<file path="src/rtl/mult_div_unit.sv">
// Iterative HI/LO multiply/divide unit: radix-2 shift-add multiply and restoring divide,
// 32 CALC steps plus a FIX step for sign correction, with single-edge MTHI/MTLO.
module mult_div_unit (
    input  logic        clk,
    input  logic        reset_n,
    input  logic        start,
    input  logic [2:0]  op,
    input  logic [31:0] a,
    input  logic [31:0] b,
    output logic        busy,
    output logic        done,
    output logic [31:0] hi,
    output logic [31:0] lo
);

    typedef enum logic [1:0] {IDLE, CALC, FIX} state_t;

    state_t      state;
    logic [5:0]  cnt;
    logic        is_div;
    logic        sign_a;
    logic        sign_b;
    logic [31:0] a_raw;
    logic [31:0] b_mag;
    logic [31:0] work_hi;
    logic [31:0] work_lo;

    logic        signed_op;
    logic [31:0] a_abs;
    logic [31:0] b_abs;
    logic [32:0] mul_sum;
    logic [32:0] div_shift;
    logic        div_ge;
    logic [31:0] div_sub;
    logic [31:0] step_hi;
    logic [31:0] step_lo;
    logic [63:0] prod_neg;
    logic [31:0] quot_fix;
    logic [31:0] rem_fix;
    logic [31:0] res_hi;
    logic [31:0] res_lo;

    // op[0]=0 selects the signed flavour of MULT/DIV
    assign signed_op = ~op[0];
    assign a_abs     = (signed_op && a[31]) ? 32'd0 - a : a;
    assign b_abs     = (signed_op && b[31]) ? 32'd0 - b : b;
    assign busy      = (state != IDLE);

    always_comb begin
        mul_sum   = {1'b0, work_hi} + (work_lo[0] ? {1'b0, b_mag} : 33'd0);
        div_shift = {work_hi, work_lo[31]};
        div_ge    = (div_shift >= {1'b0, b_mag});
        // when div_ge the true difference is below b_mag, so 32 bits are exact
        div_sub   = div_shift[31:0] - b_mag;
        step_hi   = 32'd0;
        step_lo   = 32'd0;
        if (is_div) begin
            step_hi = div_ge ? div_sub : div_shift[31:0];
            step_lo = {work_lo[30:0], div_ge};
        end else begin
            step_hi = mul_sum[32:1];
            step_lo = {mul_sum[0], work_lo[31:1]};
        end

        prod_neg = 64'd0 - {work_hi, work_lo};
        quot_fix = (sign_a ^ sign_b) ? 32'd0 - work_lo : work_lo;
        rem_fix  = sign_a ? 32'd0 - work_hi : work_hi;
        res_hi   = work_hi;
        res_lo   = work_lo;
        if (!is_div) begin
            if (sign_a ^ sign_b) begin
                res_hi = prod_neg[63:32];
                res_lo = prod_neg[31:0];
            end
        end else if (b_mag == 32'd0) begin
            res_hi = a_raw;
            res_lo = 32'hFFFF_FFFF;
        end else begin
            res_hi = rem_fix;
            res_lo = quot_fix;
        end
    end

    always_ff @(posedge clk or negedge reset_n) begin
        if (!reset_n) begin
            state   <= IDLE;
            cnt     <= 6'd0;
            is_div  <= 1'b0;
            sign_a  <= 1'b0;
            sign_b  <= 1'b0;
            a_raw   <= 32'd0;
            b_mag   <= 32'd0;
            work_hi <= 32'd0;
            work_lo <= 32'd0;
            hi      <= 32'd0;
            lo      <= 32'd0;
            done    <= 1'b0;
        end else begin
            done <= 1'b0;
            case (state)
                IDLE: begin
                    if (start) begin
                        if (!op[2]) begin
                            is_div  <= op[1];
                            sign_a  <= signed_op & a[31];
                            sign_b  <= signed_op & b[31];
                            a_raw   <= a;
                            b_mag   <= b_abs;
                            work_hi <= 32'd0;
                            work_lo <= a_abs;
                            cnt     <= 6'd0;
                            state   <= CALC;
                        end else if (!op[1]) begin
                            if (op[0]) begin
                                lo <= a;
                            end else begin
                                hi <= a;
                            end
                        end
                    end
                end
                CALC: begin
                    work_hi <= step_hi;
                    work_lo <= step_lo;
                    cnt     <= cnt + 6'd1;
                    if (cnt == 6'd31) begin
                        state <= FIX;
                    end
                end
                FIX: begin
                    hi    <= res_hi;
                    lo    <= res_lo;
                    done  <= 1'b1;
                    state <= IDLE;
                end
                default: state <= IDLE;
            endcase
        end
    end

endmodule
</file>
<file path="config.mk">
export PLATFORM = asap7
export DESIGN_NAME = mult_div_unit
export DESIGN_NICKNAME = d
export VERILOG_FILES = /design/src/rtl/mult_div_unit.sv
export SDC_FILE = /design/constraint.sdc
export NUM_CORES = 1
export LEC_CHECK = 0
export ABC_AREA = 0
export BUFFER_PORTS_ARGS = -buffer_cell BUFx2_ASAP7_75t_R
export CORE_UTILIZATION = 40
export CORNER = BC
export CTS_CLUSTER_SIZE = 40
export DETAILED_ROUTE_END_ITERATION = 8
export PLACE_DENSITY_LB_ADDON = 0.05
export RECOVER_POWER = 100
export SETUP_SLACK_MARGIN = 30.0
export SYNTH_ARGS = -nofsm -noshare
export SYNTH_HDL_FRONTEND = slang
export SYNTH_SLANG_ARGS = --single-unit
</file>
<file path="constraint.sdc">
# times in ps, capacitances in fF
create_clock -name clk -period 445 [get_ports clk]
set_input_delay 66.75 -clock clk [delete_from_list [all_inputs] [get_ports clk]]
set_output_delay 66.75 -clock clk [all_outputs]
set_load 10 [all_outputs]
</file>
==> Word level (Yosys, flattened, before mapping) <==
Cells that the tools add are included.
{ "totals": {"reg_bits": 204, "in_bits": 70, "out_inout_bits": 66, "wordCells": 86} }
{ "classes": {"add_sub_neg": 8, "order_cmp": 1, "eq_ne": 10, "mux": 38, "bitwise_logic": 5, "n_reduce_logical": 12} }
{ "op_table": {"columns": ["cell", "count"], "rows": [
  ["$mux W32", 26],
  ["$pmux W32 S2", 4],
  ["$sub A1 B32 Y32 const A", 4],
  ["$sub A1 B64 Y64 const A", 1],
  ["$add A32 B32 Y33", 1],
  ["$ge A33 B32 Y1", 1],
  ["$logic_not A32 Y1", 1],
  ["$sub A32 B32 Y32", 1],
  ["$ne A2 B2 Y1 const B", 7],
  ["$mux W6", 2],
  ["$pmux W6 S2", 1],
  ["$reduce_and A5 Y1", 2],
  ["$reduce_and A3 Y1", 3],
  ["$add A6 B1 Y6 const B", 1],
  ["$eq A6 B5 Y1 const B", 1],
  ["$mux W2", 3],
  ["$reduce_bool A2 Y1", 3],
  ["$pmux W2 S2", 1],
  ["$and A1 B1 Y1", 2],
  ["$eq A2 B1 Y1 const B", 1],
  ["$eq A2 B2 Y1 const B", 1],
  ["$logic_and A1 B1 Y1", 2],
  ["$logic_not A2 Y1", 1],
  ["$not A1 Y1", 2],
  ["2 further kinds", 2]
]} }

==> Depth between registers and ports, before layout <==
{ "logic_depth": {"depth_word": 6, "mapped_depth": 18, "mapped_depth_nobuf": 12} }

==> Worst setup path before layout <==
No wires, ideal clock.
{ "synth_path": {"path_kind": "register -> register", "startpoint": "register work_lo[0]", "endpoint": "register work_hi[29]", "setup_time_ps": 14.9, "t_arrival_ps": 439.3, "t_required_ps": 430.1, "slack_ps": -9.2, "stages_incl_launch_ff": 19, "path_cell_list": "DFFASRHQNx1 > BUFx2 > BUFx2 > BUFx2 > BUFx2 > BUFx2 > BUFx2 > OR2x2 > FAx1 > INVx1 > OA21x2 > OR3x1 > AO21x1 > AO211x2 > AO21x1 > NAND2x1 > AOI22x1 > XNOR2x2 > AO221x1"} }
{ "synth_via": {"elab_chain_cells": 4} }
{ "synth_lines": {"columns": ["item", "line_no", "source"], "rows": [
  ["from (decl)", "26", "logic [31:0] work_lo;"],
  ["from (signal assigned)", "110", "work_lo <= a_abs;"],
  ["from (signal assigned)", "124", "work_lo <= step_lo;"],
  ["$mux W32", "50", "mul_sum = {1'b0, work_hi} + (work_lo[0] ? {1'b0, b_mag} : 33'd0);"],
  ["$add A32 B32 Y33", "50", null],
  ["$mux W32", "57", "if (is_div) begin"],
  ["$pmux W32 S2", "100", "case (state)"],
  ["to (signal assigned)", "123", "work_hi <= step_hi;"],
  ["to (decl)", "25", "logic [31:0] work_hi;"]
]} }
Every way passes these cells.
A chain may end at the register's enable or synchronous reset.

==> Worst setup path in the final report <==
{ "layout_path": {"startpoint": "register work_lo[0]", "endpoint": "register work_hi[30]"} }
The elaborated chain is that of the path after synthesis.

==> results.sh <==
export IMPL_synth_common_cells="281 x AO21x1, 206 x BUFx2, 204 x DFFASRHQNx1"
export IMPL_clockBufferDepth=3
export IMPL_die_w_um=29.8
export IMPL_core_area_um2=763
export IMPL_ys_ff_latch=204
export IMPL_slew_limit_headroom=0.00546
export IMPL_ys_warnings_count=1
export IMPL_cts_resized=0
export IMPL_cp_start_kind="register"
export IMPL_r2r_start="work_lo[0]"
export IMPL_crit_arrival_ps=458
export IMPL_tightest_slew_ps=318
export IMPL_required_ps=494
export IMPL_synth_area_leaders="DFFASRHQNx1 25%, XNOR2x2 9.9%, AO21x1 8.0%, NAND2x1 5.5%, OA211x2 5.0%"
export IMPL_drive_gt1_frac=0.376
export IMPL_crit_fanout=85
export IMPL_cp_depth=11
export IMPL_worstHoldPathType="in2reg"
export IMPL_ant_nets=0
export IMPL_drt_iter0_markers=657
export IMPL_power_density_mw_per_mm2=29800
export IMPL_dpl_cell_area_um2=329
export IMPL_yosysSeqAreaShare=0.251
export IMPL_path_cells="BUFx24 > OAI21x1 > AND4x1 > AND3x1 > AND3x1 > AND3x1 > AO211x2 > AND2x2 > XNOR2x2 > AO21x1 > OAI22x1"
export IMPL_reg2reg_setup_slack_ps=36
export IMPL_crit_top_cell="AND3x1"
export IMPL_die_area_um2=886
export IMPL_synth_top_area_cell="DFFASRHQNx1"
export IMPL_globalplace_congestion=0.592
export IMPL_cts_root_buf="BUFx8"
export IMPL_route_detailed_drc=0
export IMPL_end_kind="register"
export IMPL_viasPerCell=8.29
export IMPL_die_y_um=29.8
export IMPL_postCtsSetupRepairBufs=0
export IMPL_track_usage=0.119
export IMPL_async_reset_ff_frac=1.00
export IMPL_n_fill_cell=4152
export IMPL_drt_pass1_iterations=6
export IMPL_syn_avg_cell_area_um2=0.124
export IMPL_crit_buf_inv=1
export IMPL_r2r_cells=11
export IMPL_htreeDepth=1
export IMPL_seq_area_um2=77.3
export IMPL_grt_pass1_wl_um=13200
export IMPL_worst_path_dominant_cell_family="simple AND/OR/NAND/NOR gates"
export IMPL_reg2reg_to="work_hi[30]"
export IMPL_rows=102
export IMPL_wirelength_um=9120
export IMPL_fin_nets=2808
export IMPL_crit_end="work_hi[30]"
export IMPL_cts_tree="built"
export IMPL_cts_sinks=204
export IMPL_grt_pass1_vias=21600
export IMPL_synth_ff_type="DFFASRHQNx1"
export IMPL_ioPinCount=136
export IMPL_initial_utilization=0.404
export IMPL_path_class="reg2reg"
export IMPL_rsz0062_at_grt="no"
export IMPL_holdBufCountCts=0
export IMPL_diodes=0
export IMPL_synth_top_cell_area_share=0.251
export IMPL_area_growth_pct=8.09
export IMPL_synth_most_common_cell="AO21x1"
export IMPL_startpoint="work_lo[0]"
export IMPL_cts_clk_slew_worst_paths_ps=16
export IMPL_dp_hpwl_um=6810
export IMPL_crit_slowest_cell="DFFASRHQNx1"
export IMPL_setup_viol=0
export IMPL_multi_input_area_um2=207
export IMPL_cts_made_buffers=15
export IMPL_ys_types=46
export IMPL_ir_drop_v=0.00659
export IMPL_period_share=0.919
export IMPL_hold_violations=0
export IMPL_worstSkewPairLatency_ps=68
export IMPL_synthCells=2497
export IMPL_via_count=24900
export IMPL_grt_max_degree=98
export IMPL_io_buffers=135
export IMPL_postLayoutCellArea_um2=333
export IMPL_max_freq_ghz=2.45
export IMPL_wire_per_inst_um=3.04
export IMPL_maxSlewViolCount=0
export IMPL_p_leak_uw=0.197
export IMPL_grt_overflow=0
export IMPL_period_needed_ps=409
export IMPL_fin_tns_setup_ps=0
export IMPL_status="completed"
export IMPL_syn_area_um2=308
export IMPL_cap_violations=0
export IMPL_skew_ps=6.58
export IMPL_cpPeakStageDelay_ps=72
-- cell families after synthesis --
family                     after synthesis  synth area share
DFF                                    204             0.251
adders and majority gates               35            0.0154
AOI/OAI and AO/OA                      827             0.297
buffers and inverters                  408            0.0782
other                                    1          0.000142
and+or+nand+nor                        778             0.231
xor gates and xnor gates               244             0.127
-- power breakdown --
| part | internal [uW] | total (uW) | switching, uW |
|---|---|---|---|
| Sequential | 1230 | 1640 | 414 |
| Clock | 340 | 622 | 282 |
| Combinational | 3930 | 7680 | 3750 |
-- flip-flops by register name (all words and copies together) (netlist names) --
register  cells
state         2
is_div        1
sign_a        1
work_hi      32
a_raw        32
b_mag        32
done          1
sign_b        1
work_lo      32
hi           32
cnt           6
lo           32
-- layer usage --
metal	routed length, um	vias to the layer above	global-route usage
M4	658	126	0.0197
M6	0	0	0
M3	4580	1313	0.252
M1	-	9012	-
M2	3660	14400	0.288
M5	217	0	0.0185
M7	0	-	0
-- final cells by class --
| type | count | area share |
|---|---|---|
| Tie cell | 204 | 0.0268 |
| Sequential cell | 204 | 0.232 |
| Tap cell | 256 | 0.0224 |
| Clock inverter | 3 | 0.000918 |
| Clock buffer | 21 | 0.0161 |
| Timing Repair Buffer | 229 | 0.0552 |
| Inverter | 198 | 0.0260 |
| Multi-Input combinational cell | 1884 | 0.621 |
-- cell usage in the layout (no fill, tap or decap), types with 14 or more instances in the layout --
cell and instances:
OR4x1 15, AO22x1 16, AND3x1 66, DFFASRHQNx1 204, AOI21x1 82, XNOR2x2 190, AO32x1 42, AND5x1 25
MAJx2 33, AND4x1 56, TIEHIx1 204, BUFx2 153, OAI22x1 14, XOR2x2 52, OA21x2 120, NOR2x1 113
AO21x1 281, OR3x1 72, OAI21x1 53, BUFx3 72, AO221x1 29, NAND2x1 194, OA211x2 132, AND2x2 155
INVx1 198, OR2x2 48
-- stage by stage --
step / power (uW) / util / hold WS [ps] / instances / worst slack (ps)
finish: 9950 / 0.437 / 11.7 / 2999 / 36.2
global route: 10300 / 0.437 / 9.58 / 2999 / 27.8
CTS: 9910 / 0.438 / 6.28 / 2999 / 53.9
detailed placement: 9280 / 0.431 / 44.0 / 2975 / 32.3
global placement: 9250 / 0.431 / 44.4 / 2975 / 35.9
floorplan: 8330 / - / 44.9 / 2700 / 31.0
-- worst min-delay path by stage --
stage,startpoint,cells past startpoint,to
after floorplan,work_lo[4],1,work_lo[4]
after global placement,b_mag[21],1,b_mag[21]
after detailed placement,b_mag[21],1,b_mag[21]
after CTS,reset_n,1,lo[7]
after global routing,op[1],2,is_div
final,op[1],2,is_div
No activity file was read; power rests on OpenSTA's default activity.
